### config.mk
export PLATFORM = asap7
export DESIGN_NAME = instruction_fetch
export DESIGN_NICKNAME = d
export VERILOG_FILES = /design/src/rtl/instruction_fetch.sv
export SDC_FILE = /design/constraint.sdc
export NUM_CORES = 1
export LEC_CHECK = 0
export BUFFER_PORTS_ARGS = -buffer_cell BUFx2_ASAP7_75t_R
export CAP_MARGIN = 0
export CORE_MARGIN = 1
export CORE_UTILIZATION = 30
export CORNER = TC
export CTS_BUF_LIST = BUFx4_ASAP7_75t_R BUFx8_ASAP7_75t_R
export CTS_CLUSTER_SIZE = 25
export DETAILED_ROUTE_END_ITERATION = 10
export GPL_TIMING_DRIVEN = 0
export PLACE_DENSITY_LB_ADDON = 0.05
export SLEW_MARGIN = 15
export SYNTH_ARGS = -nofsm -noshare
export SYNTH_HDL_FRONTEND = slang
export SYNTH_SLANG_ARGS = --single-unit
### constraint.sdc
# times in ps, capacitances in fF
create_clock -name clk -period 590 [get_ports clk]
set_input_delay 0 -clock clk [delete_from_list [all_inputs] [get_ports clk]]
set_output_delay 0 -clock clk [all_outputs]
set_load 5 [all_outputs]
### src/rtl/instruction_fetch.sv
// instruction_fetch
//   Fetch stage: owns the PC, runs a single-outstanding req/ack read on
//   instruction memory and loads the IF/ID register that feeds decode.
//   Handles decode back-pressure (stall) and branch redirect, including
//   dropping a response that was already in flight down the wrong path.
//
// Ports
//   clk, rst        : rising-edge clock, asynchronous active-high reset
//   imem_req        : read request, held until acknowledged
//   imem_addr       : request byte address, stable while imem_req=1
//   imem_ack        : read data valid this cycle (only meaningful with imem_req)
//   imem_rdata      : instruction word, valid with imem_ack
//   stall           : decode cannot accept; IF/ID holds
//   branch_taken    : redirect PC to branch_target and flush IF/ID
//   branch_target   : redirect byte address, bits [1:0] ignored
//   if_id_instr     : IF/ID instruction (0 = NOP when flushed/reset)
//   if_id_pc_plus4  : IF/ID PC+4
//   if_id_valid     : IF/ID holds a real instruction
module instruction_fetch #(
    parameter int unsigned           ADDR_WIDTH = 32,
    parameter logic [ADDR_WIDTH-1:0] RESET_PC   = '0
) (
    input  logic                  clk,
    input  logic                  rst,
    output logic                  imem_req,
    output logic [ADDR_WIDTH-1:0] imem_addr,
    input  logic                  imem_ack,
    input  logic [31:0]           imem_rdata,
    input  logic                  stall,
    input  logic                  branch_taken,
    input  logic [ADDR_WIDTH-1:0] branch_target,
    output logic [31:0]           if_id_instr,
    output logic [ADDR_WIDTH-1:0] if_id_pc_plus4,
    output logic                  if_id_valid
);

    typedef enum logic [1:0] {IDLE, FETCH, HOLD, DISCARD} state_t;

    state_t                state, state_n;
    logic [ADDR_WIDTH-1:0] pc, pc_n, pc_inc, tgt;
    logic [ADDR_WIDTH-1:0] addr_n, pp4_n;
    logic                  req_n, valid_n;
    logic [31:0]           hold, hold_n, instr_n;
    logic                  ack;
    logic                  tgt_lsb_unused;

    // Instruction addresses are word aligned; the low target bits carry no meaning.
    assign tgt            = {branch_target[ADDR_WIDTH-1:2], 2'b00};
    assign tgt_lsb_unused = ^branch_target[1:0];
    assign pc_inc         = pc + ADDR_WIDTH'(4);
    // An ack without a live request is not a response.
    assign ack            = imem_req & imem_ack;

    always_ff @(posedge clk or posedge rst) begin
        if (rst) begin
            state          <= IDLE;
            pc             <= RESET_PC;
            imem_req       <= 1'b0;
            imem_addr      <= RESET_PC;
            hold           <= '0;
            if_id_instr    <= '0;
            if_id_pc_plus4 <= '0;
            if_id_valid    <= 1'b0;
        end else begin
            state          <= state_n;
            pc             <= pc_n;
            imem_req       <= req_n;
            imem_addr      <= addr_n;
            hold           <= hold_n;
            if_id_instr    <= instr_n;
            if_id_pc_plus4 <= pp4_n;
            if_id_valid    <= valid_n;
        end
    end

    always_comb begin
        state_n = state;
        pc_n    = pc;
        req_n   = imem_req;
        addr_n  = imem_addr;
        hold_n  = hold;
        instr_n = if_id_instr;
        pp4_n   = if_id_pc_plus4;
        valid_n = if_id_valid;

        // IF/ID baseline: a branch flushes to a NOP (pc_plus4 kept), a stall
        // freezes everything, otherwise a bubble unless a delivery below
        // overrides it.
        if (branch_taken) begin
            valid_n = 1'b0;
            instr_n = '0;
        end else if (!stall) begin
            valid_n = 1'b0;
        end

        unique case (state)
            IDLE: begin
                state_n = FETCH;
                req_n   = 1'b1;
                if (branch_taken) begin
                    pc_n   = tgt;
                    addr_n = tgt;
                end else begin
                    addr_n = pc;
                end
            end

            FETCH: begin
                if (branch_taken) begin
                    pc_n = tgt;
                    if (ack) begin
                        // Response is wrong-path; reissue at the target right away.
                        addr_n = tgt;
                    end else begin
                        // The request cannot be withdrawn: keep the old address
                        // up and throw its data away when it lands.
                        state_n = DISCARD;
                    end
                end else if (ack) begin
                    if (stall) begin
                        // Park the word so it is neither lost nor refetched.
                        hold_n  = imem_rdata;
                        req_n   = 1'b0;
                        state_n = HOLD;
                    end else begin
                        instr_n = imem_rdata;
                        pp4_n   = pc_inc;
                        valid_n = 1'b1;
                        pc_n    = pc_inc;
                        addr_n  = pc_inc;
                    end
                end
            end

            HOLD: begin
                if (branch_taken) begin
                    pc_n    = tgt;
                    addr_n  = tgt;
                    req_n   = 1'b1;
                    state_n = FETCH;
                end else if (!stall) begin
                    instr_n = hold;
                    pp4_n   = pc_inc;
                    valid_n = 1'b1;
                    pc_n    = pc_inc;
                    addr_n  = pc_inc;
                    req_n   = 1'b1;
                    state_n = FETCH;
                end
            end

            DISCARD: begin
                // pc already tracks the newest redirect; imem_addr still shows
                // the stale request until its ack.
                if (branch_taken) begin
                    pc_n = tgt;
                end
                if (ack) begin
                    addr_n  = branch_taken ? tgt : pc;
                    state_n = FETCH;
                end
            end

            default: state_n = IDLE;
        endcase
    end

endmodule

### asap7_excerpts/config.mk
# Some lines of asap7/config.mk
# A value set with ?= is a default, which the design's own settings replace.
export DONT_USE_CELLS          = *x1p*_ASAP7* *xp*_ASAP7*
export DONT_USE_CELLS          += SDF* ICG*
export MIN_ROUTING_LAYER       ?= M2
export MIN_CLK_ROUTING_LAYER   ?= M4
export MAX_ROUTING_LAYER       ?= M7
### asap7_excerpts/tech.lef
# Some lines of asap7/lef/asap7_tech_1x_201209.lef
LAYER M2
  TYPE ROUTING ;
  DIRECTION HORIZONTAL ;
  WIDTH 0.018 ;
  PITCH 0.045 0.036 ;
END M2
LAYER M3
  TYPE ROUTING ;
  DIRECTION VERTICAL ;
  PITCH 0.036 ;
  WIDTH 0.018 ;
END M3
LAYER M4
  TYPE ROUTING ;
  DIRECTION HORIZONTAL ;
  PITCH 0.048 ;
  WIDTH 0.024 ;
END M4
LAYER M5
  TYPE ROUTING ;
  DIRECTION VERTICAL ;
  PITCH 0.048 ;
  WIDTH 0.024 ;
END M5
LAYER M6
  TYPE ROUTING ;
  DIRECTION HORIZONTAL ;
  PITCH 0.064 ;
  WIDTH 0.032 ;
END M6
LAYER M7
  TYPE ROUTING ;
  DIRECTION VERTICAL ;
  PITCH 0.064 ;
  WIDTH 0.032 ;
  TYPE ROUTING ;
  DIRECTION VERTICAL ;
END M7
# Some lines of asap7/lef/asap7sc7p5t_28_R_1x_220121a.lef
SITE asap7sc7p5t
  CLASS CORE ;
  SIZE 0.054 BY 0.270 ;
END asap7sc7p5t
### asap7_excerpts/setRC.tcl
# Some lines of asap7/setRC.tcl
# Resistance in kohm and capacitance in fF, per um of wire. Final timing uses extracted values instead.
set_layer_rc -layer M2 -resistance 4.62311E-02 -capacitance 1.84542E-01
set_layer_rc -layer M3 -resistance 3.63251E-02 -capacitance 1.53955E-01
set_layer_rc -layer M4 -resistance 2.03083E-02 -capacitance 1.89434E-01
set_layer_rc -layer M5 -resistance 1.93005E-02 -capacitance 1.71593E-01
set_layer_rc -layer M6 -resistance 1.18619E-02 -capacitance 1.76146E-01
set_layer_rc -layer M7 -resistance 1.25311E-02 -capacitance 1.47030E-01
set_wire_rc -signal -resistance 3.23151E-02 -capacitance 1.73323E-01
set_wire_rc -clock -resistance 5.13971E-02 -capacitance 1.44549E-01
### asap7_excerpts/cells.lib
/* Parts of the Liberty data used for synthesis and timing (excerpt, values as in the source).
   Cells: for some kinds of gate, the type with the most total area after synthesis of the first
   run. It also covers part of the worst setup path after layout of the first run. Some of that
   path's arcs have their delay table, with only the index points near the path's slews and loads.
   Of an arc's conditions, only those that set its delay on the path are kept. All files have the
   units and conditions of the first. Other cells, attributes and tables are omitted. */
/* asap7/lib/NLDM/asap7sc7p5t_AO_RVT_TT_nldm_211120.lib.gz */
library (asap7sc7p5t_AO_RVT_TT_nldm_211120) {
  delay_model : table_lookup;
  capacitive_load_unit (1,ff);
  leakage_power_unit : "1pW";
  time_unit : "1ps";
  voltage_unit : "1V";
  nom_temperature : 25;
  nom_voltage : 0.7;
  operating_conditions (PVT_0P7V_25C) {
    process : 1;
    temperature : 25;
    voltage : 0.7;
  }
  lu_table_template (delay_template_7x7_x1) {
    variable_1 : input_net_transition;
    variable_2 : total_output_net_capacitance;
  }
  cell (AOI22x1_ASAP7_75t_R) {
    area : 0.1458;
    pin (Y) {
      direction : output;
      function : "(!A1 * !B1) + (!A1 * !B2) + (!A2 * !B1) + (!A2 * !B2)";
      max_capacitance : 46.08;
      timing () {
        related_pin : "B1";
        timing_sense : negative_unate;
        timing_type : combinational;
        when : "(!A1 * A2 * B2)";
        cell_rise (delay_template_7x7_x1) {
          index_1 ("20, 40");
          index_2 ("0.72, 1.44");
          values ( \
            "16.6124, 19.5234", \
            "20.7776, 24.1448" \
          );
        }
      }
    }
    pin (A1) {
      direction : input;
      capacitance : 1.07125;
      rise_capacitance : 1.07125;
      fall_capacitance : 1.05369;
    }
    pin (A2) {
      direction : input;
      capacitance : 1.20547;
      rise_capacitance : 1.20541;
      fall_capacitance : 1.20547;
    }
    pin (B1) {
      direction : input;
      capacitance : 0.977455;
      rise_capacitance : 0.977455;
      fall_capacitance : 0.976512;
    }
    pin (B2) {
      direction : input;
      capacitance : 1.12135;
      rise_capacitance : 1.10734;
      fall_capacitance : 1.12135;
    }
  }
}
/* asap7/lib/NLDM/asap7sc7p5t_INVBUF_RVT_TT_nldm_220122.lib.gz */
library (asap7sc7p5t_INVBUF_RVT_TT_nldm_211120) {
  lu_table_template (delay_template_7x7_x1) {
    variable_1 : input_net_transition;
    variable_2 : total_output_net_capacitance;
  }
  cell (BUFx6f_ASAP7_75t_R) {
    area : 0.1458;
    pin (Y) {
      direction : output;
      function : "A";
      max_capacitance : 184.32;
      timing () {
        related_pin : "A";
        timing_sense : positive_unate;
        timing_type : combinational;
        cell_fall (delay_template_7x7_x1) {
          index_1 ("20, 40");
          index_2 ("2.88, 5.76, 11.52");
          values ( \
            "21.2604, 23.4789, 27.2467", \
            "27.2737, 29.6023, 33.501" \
          );
        }
      }
    }
    pin (A) {
      direction : input;
      capacitance : 1.20287;
      rise_capacitance : 1.20169;
      fall_capacitance : 1.20287;
    }
  }
}
/* asap7/lib/NLDM/asap7sc7p5t_OA_RVT_TT_nldm_211120.lib.gz */
library (asap7sc7p5t_OA_RVT_TT_nldm_211120) {
  cell (OA21x2_ASAP7_75t_R) {
    area : 0.10206;
    leakage_power () {
      value : 177.822;
    }
    pin (Y) {
      direction : output;
      function : "(A1 * B) + (A2 * B)";
      max_capacitance : 92.16;
    }
    pin (A1) {
      direction : input;
      capacitance : 0.554684;
      rise_capacitance : 0.547145;
      fall_capacitance : 0.554684;
    }
    pin (A2) {
      direction : input;
      capacitance : 0.584891;
      rise_capacitance : 0.583924;
      fall_capacitance : 0.584891;
    }
    pin (B) {
      direction : input;
      capacitance : 0.572654;
      rise_capacitance : 0.572654;
      fall_capacitance : 0.565111;
    }
  }
}
/* asap7/lib/NLDM/asap7sc7p5t_SEQ_RVT_TT_nldm_220123.lib */
library (asap7sc7p5t_SEQ_RVT_TT_nldm_220123) {
  lu_table_template (delay_template_7x7) {
    variable_1 : input_net_transition;
    variable_2 : total_output_net_capacitance;
  }
  cell (DFFASRHQNx1_ASAP7_75t_R) {
    area : 0.37908;
    leakage_power () {
      value : 288.555;
    }
    pin (QN) {
      direction : output;
      function : "IQN";
      max_capacitance : 46.08;
      timing () {
        related_pin : "CLK";
        timing_sense : non_unate;
        timing_type : rising_edge;
        cell_fall (delay_template_7x7) {
          index_1 ("10, 20");
          index_2 ("1.44, 2.88, 5.76, 11.52");
          values ( \
            "59.8579, 68.9454, 82.3745, 103.994", \
            "63.2169, 72.3062, 85.7377, 107.359" \
          );
        }
      }
    }
    pin (CLK) {
      direction : input;
      capacitance : 0.462899;
      rise_capacitance : 0.462899;
      fall_capacitance : 0.461096;
    }
    pin (D) {
      direction : input;
      capacitance : 0.561679;
      rise_capacitance : 0.561679;
      fall_capacitance : 0.558755;
    }
    pin (RESETN) {
      direction : input;
      capacitance : 0.73979;
      rise_capacitance : 0.73979;
      fall_capacitance : 0.737324;
    }
    pin (SETN) {
      direction : input;
      capacitance : 1.07945;
      rise_capacitance : 1.07724;
      fall_capacitance : 1.07945;
    }
    ff (IQN,IQNN) {
      clear : "!SETN";
      clocked_on : "CLK";
      next_state : "!D";
      preset : "!RESETN";
    }
  }
}
/* asap7/lib/NLDM/asap7sc7p5t_SIMPLE_RVT_TT_nldm_211120.lib.gz */
library (asap7sc7p5t_SIMPLE_RVT_TT_nldm_211120) {
  lu_table_template (delay_template_7x7_x1) {
    variable_1 : input_net_transition;
    variable_2 : total_output_net_capacitance;
  }
  cell (NAND2x1_ASAP7_75t_R) {
    area : 0.08748;
    leakage_power () {
      value : 91.2355;
    }
    pin (Y) {
      direction : output;
      function : "(!A) + (!B)";
      max_capacitance : 46.08;
    }
    pin (A) {
      direction : input;
      capacitance : 0.990183;
      rise_capacitance : 0.990183;
      fall_capacitance : 0.953971;
    }
    pin (B) {
      direction : input;
      capacitance : 0.990331;
      rise_capacitance : 0.988843;
      fall_capacitance : 0.990331;
    }
  }
  cell (OR3x1_ASAP7_75t_R) {
    area : 0.08748;
    pin (Y) {
      direction : output;
      function : "(A) + (B) + (C)";
      max_capacitance : 46.08;
      timing () {
        related_pin : "C";
        timing_sense : positive_unate;
        timing_type : combinational;
        cell_fall (delay_template_7x7_x1) {
          index_1 ("10, 20");
          index_2 ("0.72, 1.44");
          values ( \
            "29.074, 32.6708", \
            "31.1625, 34.7543" \
          );
        }
      }
    }
    pin (A) {
      direction : input;
      capacitance : 0.591509;
      rise_capacitance : 0.591509;
      fall_capacitance : 0.589412;
    }
    pin (B) {
      direction : input;
      capacitance : 0.553062;
      rise_capacitance : 0.541743;
      fall_capacitance : 0.553062;
    }
    pin (C) {
      direction : input;
      capacitance : 0.553348;
      rise_capacitance : 0.540973;
      fall_capacitance : 0.553348;
    }
  }
  cell (OR5x1_ASAP7_75t_R) {
    area : 0.11664;
    pin (Y) {
      direction : output;
      function : "(A) + (B) + (C) + (D) + (E)";
      max_capacitance : 46.08;
      timing () {
        related_pin : "D";
        timing_sense : positive_unate;
        timing_type : combinational;
        cell_fall (delay_template_7x7_x1) {
          index_1 ("40, 80");
          index_2 ("2.88, 5.76");
          values ( \
            "63.1926, 75.0521", \
            "68.937, 80.9289" \
          );
        }
      }
      timing () {
        related_pin : "E";
        timing_sense : positive_unate;
        timing_type : combinational;
        cell_fall (delay_template_7x7_x1) {
          index_1 ("20, 40");
          index_2 ("0.72, 1.44, 2.88");
          values ( \
            "48.4148, 52.9409, 60.2208", \
            "51.6454, 56.1852, 63.4548" \
          );
        }
      }
    }
    pin (A) {
      direction : input;
      capacitance : 0.516661;
      rise_capacitance : 0.516661;
      fall_capacitance : 0.515297;
    }
    pin (B) {
      direction : input;
      capacitance : 0.469667;
      rise_capacitance : 0.458156;
      fall_capacitance : 0.469667;
    }
    pin (C) {
      direction : input;
      capacitance : 0.468006;
      rise_capacitance : 0.456165;
      fall_capacitance : 0.468006;
    }
    pin (D) {
      direction : input;
      capacitance : 0.468636;
      rise_capacitance : 0.457041;
      fall_capacitance : 0.468636;
    }
    pin (E) {
      direction : input;
      capacitance : 0.505944;
      rise_capacitance : 0.493509;
      fall_capacitance : 0.505944;
    }
  }
}
== The excerpt's cells in the synthesized netlist of the first run ==
{| class="wikitable"
|+ Instances and area
! cell !! number !! total area (sq um)
|-
| DFFASRHQNx1 || 164 || 62.169
|-
| NAND2x1 || 84 || 7.348
|-
| OA21x2 || 65 || 6.634
|-
| AOI22x1 || 23 || 3.353
|-
| OR3x1 || 26 || 2.274
|-
| OR5x1 || 5 || 0.583
|-
| BUFx6f || 2 || 0.292
|-
| types not in the excerpt (25) || 541 || 47.881
|-
| all cells || 910 || 130.535
|}

== Cell delays on the worst setup path of the routed design of the first run ==
With extracted wires. A load is pins plus wire; the timer also models wire resistance, so a delay can differ from the table's value at that load.

* Path kind: reg-to-reg
* Clock arrival at the launching flip-flop: 83.5 ps

{| class="wikitable"
|+ Arc by arc
! cell !! arc !! edge in and out !! input wire delay (ps) !! input slew (ps) !! load (fF) !! cell delay (ps)
|-
| DFFASRHQNx1 || CLK -> QN || rise -> fall || 0.0 || 19.2 || 5.30 || 83.1
|-
| OR5x1 || C -> Y || fall -> fall || 0.3 || 55.6 || 4.96 || 72.7
|-
| OR5x1 || D -> Y || fall -> fall || 0.9 || 48.4 || 2.92 || 64.4
|-
| OR5x1 || E -> Y || fall -> fall || 0.5 || 33.0 || 2.05 || 58.0
|-
| BUFx6f || A -> Y || fall -> fall || 0.4 || 27.2 || 8.36 || 26.7
|-
| BUFx12f || A -> Y || fall -> fall || 1.5 || 16.5 || 9.75 || 21.7
|-
| OR3x1 || C -> Y || fall -> fall || 0.7 || 12.0 || 0.63 || 29.0
|-
| AO21x1 || A2 -> Y || fall -> fall || 0.0 || 11.3 || 2.41 || 27.1
|-
| AOI22x1 || B1 -> Y || fall -> rise || 0.3 || 21.8 || 0.59 || 16.4
|-
| BUFx2 || A -> Y || rise -> rise || 0.0 || 25.3 || 0.62 || 21.7
|}

* Arrival time: 508.8 ps
* Required time: 654.8 ps
* Path slack: 146.0 ps

==> summary.md, run 1 <==
| Metric | Value |
|---|---|
| Most common cell in the netlist | `DFFASRHQNx1` |
| Setup Total Neg Slack | `0 ps` |
| Final hold viol count | `0` |
| Initial DRC Count | `149` |
| Via density | `6.33` |
| FF/Latch Area | `62.2 µm²` |
| Drt total wl | `3820 µm` |
| RSZ-0062 raised after global routing | `false` |
| Global-route usage over all layers | `0.0891` |
| PortBufs | `164` |
| Post-synthesis adder-cell area fraction | `0` |
| WL per Instance | `2.22 µm` |
| Clock Tree Buf Depth | `2` |
| CP required | `655 ps` |
| M3 usage | `0.185` |
| Clk_skew | `5.38 ps` |
| Area contributors post-synth | `DFFASRHQNx1 48%, NAND2x1 5.6%, OA21x2 5.1%, INVx1 4.9%, AO21x1 3.8%` |
| Status | `finished, final reports clean` |
| Worst slew margin | `0.411` |
| Synth Warn # | `1` |
| CTS Hold Bufs | `285` |
| Max-Cap Viols | `0` |
| Setup bufs post-CTS | `0` |
| Vias in the first global route | `10200` |
| Num Clock Sinks | `164` |
| Multi-input combinational cell area | `56.7 µm²` |
| Worst ir drop on vdd | `0.00302 V` |
| IO Pins | `167` |
| Sequential cell area fraction in the yosys report | `0.476` |
| Die height | `22.9 µm` |
| Antenna fix cells | `0` |
| Data arrival, critical path | `509 ps` |
| Synthesized area | `131 µm²` |
| Leak pwr | `133 nW` |
| DPL Wire Length | `2630 µm` |
| Post-synthesis xor/xnor area fraction | `0.0344` |
| Post-synth top flop | `DFFASRHQNx1` |
| Starting density of the core | `0.306` |
| Max Fclk | `2250 MHz` |
| Synth cell types | `32` |
| CTS tree | `built` |
| Clk Latency, worst-skew pair | `83 ps` |
| Post-synth top cells | `164 x DFFASRHQNx1, 145 x INVx1, 84 x NAND2x1` |
| Main combinational cell family by area after synthesis | `compound AO/OA/AOI/OAI gates` |
| Die Area | `523 µm²` |
| NumNets Final | `1623` |
| M4 Usage GRT | `0.0226` |
| Gr busiest metal | `M2` |
| Core area | `427 µm²` |
| Die W | `22.9 µm` |
| Clock Tree Root | `BUFx4` |
| First-pass GRT wire length | `5780 µm` |
| Top cell type's share of synthesized area | `0.476` |
| Cts repair resizes | `0` |
| Simple-Gate Fraction of Synth Area | `0.162` |
| DRT antenna net count | `0` |
| Slew Limit Fails | `0` |
| Max H-tree Level | `4` |
| Vias | `10900` |
| Total grt overflow | `0` |
| Yosys top cell by area | `DFFASRHQNx1` |
| Synthesized flop and latch total | `164` |
| Avg Cell Area, Syn | `0.143 µm²` |
| Fraction of registers with async set/reset | `1.00` |
| Drt first pass iters | `4` |
| Area grow syn2layout | `38.7%` |
| Worst hold path type | `input port to flop` |
| DP Area | `155 µm²` |
| Worst-path clk slew | `19 ps` |
| GRT M2 Usage | `0.202` |
| Share of layout cells above drive strength 1 | `0.479` |
| # fillers | `2357` |
| Post-layout minimum cycle time | `444 ps` |
| CP endpoint kind | `flop` |
| Crit share post-route | `0.752` |
| Inst Count DP | `1392` |
| Reg2reg setup slack | `146 ps` |
| Crit Path Category | `flop to flop` |
| Maximum number of pins on one net before global-route repair | `46` |
| P per Cell Area | `8750 mW/mm²` |
| Inserted Clock Buffers | `17` |
| Row count | `76` |
| Routability cong. | `0.561` |
| Startpoint types | `flop` |
| Fin area | `181 µm²` |
| Non-Filler Instances | `1717` |
| Worst-Margin Slew | `189 ps` |
| DRC | `0` |
| Mapped Cells | `910` |
| Tot Pwr | `1.58 mW` |
| Compound-gate portion of the synthesized area | `0.238` |
| Crit Path Max Fanout | `10` |
| Final setup violating endpoints | `0` |
## layout make-up
cell class                      count  area share
Sequential cell                   164       0.343
Multi-Input combinational cell    533       0.313
Timing Repair Buffer              462       0.191
Tie cell                          164      0.0396
Inverter                          145      0.0353
Buffer                             67      0.0294
Tap cell                          152      0.0245
Clock buffer                       25      0.0221
Clock inverter                      5     0.00169
## worst paths after layout
check / start / end / cells after the start
max: pc[4]$_DFFE_PP0P_ / imem_addr[26]$_DFFE_PP0P_ / 9
min: branch_target[5] / pc[5]$_DFFE_PP0P_ / 7
max reg2reg: pc[4]$_DFFE_PP0P_ / imem_addr[26]$_DFFE_PP0P_ / 9
min reg2reg: imem_addr[31]$_DFFE_PP0P_ / imem_addr[31]$_DFFE_PP0P_ / 1
max in group asynchronous: rst / if_id_instr[29]$_DFF_PP0_ / 7
min in group asynchronous: rst / hold[15]$_DFFE_PP0P_ / 7
## power by group
part	switching [mW]	total, mW	internal (mW)
logic	0.416	0.772	0.356
registers	0.0907	0.563	0.472
clock network	0.118	0.249	0.131
## sequential cells by signal, indices dropped and copies added (netlist names)
name,count
imem_req,1
if_id_valid,1
state,2
if_id_instr,32
pc,32
imem_addr,32
if_id_pc_plus4,32
hold,32
## cell families (layout without fill, tap and decap cells)
group | after synthesis | count (layout)
compound gates | 267 | 267
xor+xnor | 28 | 28
buf+inv | 212 | 704
flops | 164 | 164
other cells | 1 | 164
simple gates | 238 | 238
## layout by cell type (no fill, tap or decap), drive strengths merged, types with 6 or more instances in the layout
master     instances
BUF              554
DFFASRHQN        164
TIEHI            164
INV              150
NAND2             84
OA21              65
AO21              56
NOR2              35
AND2              33
OR3               26
AND3              25
OAI21             24
AOI22             23
AOI21             23
OA211             22
OR2               18
OAI22             17
OA22              16
XNOR2             15
XOR2              13
OR4               12
OA222              6
## metal layers
layer	part of all wire	wire length, µm
M7	0	0
M6	0	0
M5	0.028	106
M4	0.053	203
M3	0.50	1920
M2	0.42	1590
## metrics by stage
stage / util / hold slack (ps) / setup WS (ps)
2_1_floorplan: - / 6.56 / 144
3_3_place_gp: 0.361 / 28.4 / -42.1
3_5_place_dp: 0.364 / 28.3 / 155
4_1_cts: 0.423 / -27.5 / 148
5_1_grt: 0.425 / 0.724 / 134
6_report: 0.425 / 6.45 / 146
## critical path, cell delays in order (launching register included)
cell and delay, ps:
DFFASRHQNx1 83, OR5x1 73, OR5x1 64, OR5x1 58
BUFx6f 27, BUFx12f 22, OR3x1 29, AO21x1 27
AOI22x1 16, BUFx2 22
No activity file was read; power rests on OpenSTA's default activity.
==> run 2: changes to the inputs <==
- ABC_AREA: unset -> 1
- clock period: 590 -> 365 ps (I/O delays scaled with it)
==> summary.md, run 2 <==
| Metric | Value |
|---|---|
| P_int | `1.63 mW (+70%)` |
| Synth cell types | `33 (+3.1%)` |
| Worst ir drop on vdd | `0.00457 V (+51%)` |
| WL per Instance | `2.16 µm (-2.7%)` |
| DRT antenna net count | `0 (unchanged)` |
| Crit share post-route | `0.958 (+0.206)` |
| Crit Path Max Fanout | `10 (unchanged)` |
| Maximum number of pins on one net before global-route repair | `53 (+15%)` |
| Non-Filler Instances | `1792 (+4.4%)` |
| Num Clock Sinks | `164 (unchanged)` |
| DPL Wire Length | `2760 µm (+4.9%)` |
| PortBufs | `163 (-0.61%)` |
| Worst hold path type | `input port to flop` |
| Seq pwr share | `0.341 (-0.014)` |
| Post-synth top flop | `DFFASRHQNx1` |
| First-pass GRT wire length | `5800 µm (+0.43%)` |
| Hold slack | `7.91 ps (+1.46 ps)` |
| CTS tree | `built` |
| Placement Setup Slack | `24.1 ps (-131 ps)` |
| Final hold viol count | `0 (unchanged)` |
| Avg Cell Area, Syn | `0.140 µm² (-2.5%)` |
| Drt total wl | `3880 µm (+1.6%)` |
| # fillers | `2410 (+2.2%)` |
| CP endpoint kind | `flop` |
| Commonest non-fill, non-tap cell in the layout | `BUFx2` |
| Die height | `23.0 µm (+0.73%)` |
| Sequential cell area fraction in the yosys report | `0.469 (-0.00759)` |
| Top cell type's share of synthesized area | `0.469 (-0.00759)` |
| Routability cong. | `0.537 (-4.3%)` |
| Crit Path Category | `flop to flop` |
| Combinational fraction of design power | `0.519 (+0.032)` |
| Clk Latency, worst-skew pair | `87 ps (+4 ps)` |
| Vias in the first global route | `10500 (+3.1%)` |
| P per Cell Area | `15700 mW/mm² (+79%)` |
| Sw frac | `0.439 (+0.0445)` |
| R2R depth | `10 (+1)` |
| Area grow syn2layout | `40.2%` |
| Final setup margin | `15.3 ps (-131 ps)` |
| Inserted Clock Buffers | `17 (unchanged)` |
| Max-Cap Viols | `0 (unchanged)` |
| Area contributors post-synth | `DFFASRHQNx1 47%, NOR2x1 8.8%, AOI21x1 6.9%, INVx1 5.4%, NAND2x1 4.9%` |
| DRC | `0 (unchanged)` |
| Sw Pwr | `1.28 mW (+100%)` |
| Max H-tree Level | `4 (unchanged)` |
| IO Pins | `167 (unchanged)` |
| Final setup violating endpoints | `0 (unchanged)` |
| Inst Count DP | `1431 (+2.8%)` |
| Clk_skew | `5.83 ps (+0.449 ps)` |
| Commonest non-fill, non-tap cells in the layout | `509 x BUFx2, 164 x DFFASRHQNx1, 164 x TIEHIx1, 162 x INVx1, 132 x NOR2x1` |
| Leak pwr | `131 nW (-1.1%)` |
| Antenna fix cells | `0 (unchanged)` |
| Via density | `6.14 (-3.0%)` |
| Slew Limit Fails | `0 (unchanged)` |
| Post-layout minimum cycle time | `350 ps (-94.2 ps)` |
| Yosys top cell by area | `DFFASRHQNx1` |
| Synthesized area | `133 µm² (+1.6%)` |
| Clock Tree Buf Depth | `2 (unchanged)` |
| Worst-Margin Slew | `118 ps (-70.4 ps)` |
| Vias | `11000 (+1.2%)` |
| Critical path startpoint | `state[1]$_DFFE_PP0P_` |
| NumNets Final | `1694 (+4.4%)` |
| Fin util | `0.427 (+0.00249)` |
| Data arrival, critical path | `419 ps (-90 ps)` |
| Total grt overflow | `0 (unchanged)` |
| Setup Total Neg Slack | `0 ps (unchanged)` |
| Drt first pass iters | `4 (unchanged)` |
| Worst setup endpoint | `if_id_instr[18]$_DFF_PP0_` |
| Mapped Cells | `948 (+4.2%)` |
| Reg2reg setup slack | `15 ps (-131 ps)` |
| Global-route usage over all layers | `0.0898 (+0.000678)` |
| RR Endpoint | `if_id_instr[18]$_DFF_PP0_` |
| Share of layout cells above drive strength 1 | `0.411 (-0.0684)` |
| Max Fclk | `2860 MHz (+27%)` |
| Worst slew margin | `0.631 (+0.220)` |
| Most common cell in the netlist | `DFFASRHQNx1` |
| Clock share of power | `0.140 (-0.017)` |
| Synth Warn # | `1 (unchanged)` |
| CP required | `434 ps (-221 ps)` |
| Status | `finished, final reports clean` |
| Initial DRC Count | `88 (-41%)` |
| Post-synth top cells | `164 x DFFASRHQNx1, 163 x INVx1, 133 x NOR2x1` |
| Worst-path clk slew | `20 ps (about the same)` |
| Core area | `436 µm² (+2.1%)` |
| FF-to-FF Start | `state[1]$_DFFE_PP0P_` |
| Fraction of registers with async set/reset | `1.00 (unchanged)` |
| Startpoint types | `flop` |
| Clock Tree Root | `BUFx4` |
| Die W | `23.0 µm (+0.73%)` |
| Starting density of the core | `0.305 (-0.00146)` |
| Synthesized flop and latch total | `164 (unchanged)` |
| Row count | `77 (+1.3%)` |
| Die Area | `530 µm² (+1.5%)` |
[run 2: changes by cell type in the layout (fill, tap and decap cells not counted), sizes merged, moves of 16 or more]
cell   delta
OA21     -47
AO22     +25
AND2     +16
AOI21    +56
INV      +31
OA22     -16
OA211    -20
OR2      -18
OR3      -18
NOR2    +100
[run 2: how the worst min path moves through the flow]
| stage | start | endpoint | cells past startpoint |
|---|---|---|---|
| CTS | branch_target[4] | pc[4]$_DFFE_PP0P_ | 4 |
| detailed placement | rst | if_id_instr[16]$_DFF_PP0_ | 2 |
| global route | branch_target[16] | imem_addr[16]$_DFFE_PP0P_ | 7 |
| global placement | imem_rdata[17] | if_id_instr[17]$_DFF_PP0_ | 2 |
| finish | branch_target[22] | pc[22]$_DFFE_PP0P_ | 7 |
| floorplan | imem_rdata[10] | if_id_instr[10]$_DFF_PP0_ | 2 |
[run 2: power groups by stage]
stage | logic, mW | registers, mW | clock network [mW]
2_1_floorplan | 1.12 | 0.981 | 0
3_3_place_gp | 1.39 | 1.01 | 0
3_5_place_dp | 1.40 | 1.01 | 0
4_1_cts | 1.51 | 0.998 | 0.417
5_1_grt | 1.59 | 1.01 | 0.435
6_report | 1.51 | 0.994 | 0.406
[run 2: routing by layer]
layer  routed length (µm)  global-route usage  up-vias
M7                      0                   0        -
M3                   1970               0.187      404
M1                      -                   -     4238
M5                    109              0.0232        0
M4                    211              0.0295      115
M6                      0                   0        0
M2                   1580               0.199     6240
[run 2: what timing repair did]
item,4_1_cts,5_1_grt
hold buffers,294,33
gates resized for setup,0,2
endpoints found under the setup margin,0,22
endpoints found under the hold margin,258,36
setup buffers,0,2
[run 2: kinds of logic after synthesis]
group / count (synthesis) / synth area share
buffers and inverters: 215 / 0.0908
other: 1 / 0.000330
AND/OR/NAND/NOR: 288 / 0.195
flip-flops: 164 / 0.469
XOR/XNOR: 8 / 0.00967
AO/OA/AOI/OAI: 272 / 0.235
[run 2: critical path, stage by stage (launching register included)]
cell and delay (ps):
DFFASRHQNx1 76, INVx2 22, NOR2x1 27, AND3x4 41
NAND2x1 18, INVx1 28, BUFx3 41, AOI22x1 14
BUFx2 25, OAI22x1 12, BUFx2 22
[run 2: per-stage QoR]
stage,total power [mW],area [µm²]
2_1_floorplan,2.10,140
3_3_place_gp,2.40,156
3_5_place_dp,2.41,158
4_1_cts,2.92,183
5_1_grt,3.03,186
6_report,2.91,186
[run 2: area by class of cell]
type                    count  area, µm²  share of cell area
plain buffers              46       4.51              0.0242
clock buffers              20       3.43              0.0184
clock inverters            12      0.962             0.00517
inverters                 169       7.61              0.0409
multi-input cells         568       58.5               0.314
flip-flops and latches    164       62.2               0.334
well taps                 154       4.49              0.0241
tie cells                 164       7.17              0.0386
repair buffers            495       37.2               0.200
==> run 3: changes to the inputs <==
- CELL_PAD_IN_SITES_DETAIL_PLACEMENT: unset -> 2
- CELL_PAD_IN_SITES_GLOBAL_PLACEMENT: unset -> 2
==> summary.md, run 3 (synthesis gave the netlist of run 2 again) <==
| Metric | Value |
|---|---|
| Status | `finished, final reports clean` |
| Via density | `6.27 (+2.2%)` |
| Die W | `23.0 µm (unchanged)` |
| Max H-tree Level | `4 (unchanged)` |
| Commonest non-fill, non-tap cell in the layout | `BUFx2` |
| WL per Instance | `2.40 µm (+11%)` |
| Startpoint types | `flop` |
| Area grow syn2layout | `37.9%` |
| Total grt overflow | `0 (unchanged)` |
| Slew Limit Fails | `0 (unchanged)` |
| Worst hold path type | `input port to flop` |
| Vias | `11000 (-0.23%)` |
| CP endpoint kind | `flop` |
| Final hold viol count | `0 (unchanged)` |
| P_int | `1.61 mW (-1.7%)` |
| Crit Path Category | `flop to flop` |
| Max Fclk | `2870 MHz (+0.34%)` |
| Starting density of the core | `0.305 (unchanged)` |
| CTS tree | `built` |
| Final setup violating endpoints | `0 (unchanged)` |
| Worst ir drop on vdd | `0.00454 V (-0.59%)` |
| Reg2reg setup slack | `16 ps (about the same)` |
| Critical path startpoint | `state[1]$_DFFE_PP0P_` |
| Row count | `77 (unchanged)` |
| Data arrival, critical path | `411 ps (-7 ps)` |
| Clock share of power | `0.137 (-0.003)` |
| Setup Total Neg Slack | `0 ps (unchanged)` |
| Seq pwr share | `0.346 (+0.005)` |
| FF-to-FF Start | `state[1]$_DFFE_PP0P_` |
| Inserted Clock Buffers | `17 (unchanged)` |
| First-pass GRT wire length | `6380 µm (+10%)` |
| RSZ-0062 raised after global routing | `false` |
| Antenna fix cells | `0 (unchanged)` |
| Commonest non-fill, non-tap cells in the layout | `468 x BUFx2, 164 x DFFASRHQNx1, 164 x TIEHIx1, 162 x INVx1, 132 x NOR2x1` |
| Vias in the first global route | `11300 (+7.6%)` |
| Clock Tree Root | `BUFx4` |
| R2R depth | `8 (-2)` |
| Hold slack | `6.33 ps (-1.58 ps)` |
| DRT antenna net count | `0 (unchanged)` |
| Leak pwr | `128 nW (-2.5%)` |
| Sw Pwr | `1.28 mW (+0.52%)` |
| Fin util | `0.420 (-0.00713)` |
| Combinational fraction of design power | `0.517 (-0.002)` |
| Min-Delay Startpoint | `branch_target[2]` |
| Clk Latency, worst-skew pair | `84 ps (-3 ps)` |
| Maximum number of pins on one net before global-route repair | `59 (+11%)` |
| Num Clock Sinks | `164 (unchanged)` |
| Setup bufs post-CTS | `0 (unchanged)` |
| Drt total wl | `4200 µm (+8.3%)` |
| Clk_skew | `5.86 ps (+0.0213 ps)` |
| Worst hold path depth | `7 (unchanged)` |
| Share of layout cells above drive strength 1 | `0.395 (-0.0161)` |
| Initial DRC Count | `154 (+75%)` |
| RR Endpoint | `imem_addr[16]$_DFFE_PP0P_` |
| Routability cong. | `0.543 (+1.1%)` |
| NumNets Final | `1652 (-2.5%)` |
| Crit Path Max Fanout | `10 (unchanged)` |
| Max-Cap Viols | `0 (unchanged)` |
| Worst-Margin Slew | `108 ps (-10.0 ps)` |
| CP required | `428 ps (-6 ps)` |
| Clock Tree Buf Depth | `2 (unchanged)` |
| Post-layout minimum cycle time | `349 ps (-1.19 ps)` |
| P per Cell Area | `15800 mW/mm² (+0.99%)` |
| Worst slew margin | `0.662 (+0.0313)` |
| DPL Wire Length | `2880 µm (+4.5%)` |
| Drt first pass iters | `4 (unchanged)` |
| Sw frac | `0.444 (+0.00539)` |
| Hold Path End | `imem_addr[2]$_DFFE_PP0P_` |
| Die Area | `530 µm² (unchanged)` |
| IO Pins | `167 (unchanged)` |
| PortBufs | `163 (unchanged)` |
| DRC | `0 (unchanged)` |
| Crit share post-route | `0.955 (-0.00325)` |
| Die height | `23.0 µm (unchanged)` |
| # fillers | `2915 (+21%)` |
| Worst-path clk slew | `21 ps (about the same)` |
| Core area | `436 µm² (unchanged)` |
| Global-route usage over all layers | `0.0975 (+0.00766)` |
-- run 3: cell count changes in the layout (fill, tap and decap cells not counted), sizes merged --
| cell | change |
|---|---|
| BUF | -43 |
| INV | +1 |
-- run 3: final cells by class --
type	count	area, µm²	share of cell area
sequential	164	62.2	0.340
tie	164	7.17	0.0392
inverter	169	7.61	0.0416
buffer	46	4.51	0.0246
tap	154	4.49	0.0246
clock buffer	19	3.25	0.0178
multi-input combinational	568	58.5	0.320
timing repair buffer	453	34.2	0.187
clock inverter	13	1.01	0.00550
-- run 3: worst max-delay path by stage --
stage | to | depth (start not counted)
finish | imem_addr[16]$_DFFE_PP0P_ | 8
global route | imem_addr[16]$_DFFE_PP0P_ | 8
CTS | pc[2]$_DFFE_PP0P_ | 10
detailed placement | if_id_instr[12]$_DFF_PP0_ | 8
global placement | if_id_instr[13]$_DFF_PP0_ | 8
floorplan | if_id_instr[10]$_DFF_PP0_ | 8
-- run 3: what timing repair did --
action	in CTS	in global routing
resized for setup	0	1
hold endpoints to repair	298	1
setup endpoints to repair	0	1
hold buffers	285	1
-- run 3: critical path, cell delays in order (launching register included) --
cell         delay (ps)
DFFASRHQNx1          81
INVx2                23
NAND2x2              31
AND3x1               63
BUFx3                44
AO22x1               28
BUFx2                20
AOI21x1              13
AOI21x1              16
-- run 3: layer usage --
metal  up-vias  wire, µm  track usage
M2        6261      1610        0.203
M7           -         0            0
M5           0       105       0.0234
M6           0         0            0
M3         449      2260        0.220
M1        4154         -            -
M4         108       226       0.0249
-- run 3: power groups by stage --
| stage | logic (mW) | clock network [mW] | registers, mW |
|---|---|---|---|
| after CTS | 1.50 | 0.407 | 1.00 |
| after floorplan | 1.12 | 0 | 0.981 |
| after global routing | 1.57 | 0.422 | 1.02 |
| after global placement | 1.39 | 0 | 1.01 |
| after detailed placement | 1.40 | 0 | 1.01 |
| final | 1.49 | 0.397 | 1.00 |
-- run 3: per-stage QoR --
step / area [µm²] / cells / setup slack, ps / power [mW]
3_5_place_dp: 157 / 1430 / 19.8 / 2.41
3_3_place_gp: 156 / 1428 / 20.6 / 2.40
5_1_grt: 183 / 1750 / 1.08 / 3.01
6_report: 183 / 1750 / 16.4 / 2.89
2_1_floorplan: 140 / 1111 / 70.5 / 2.10
4_1_cts: 182 / 1747 / 8.94 / 2.91
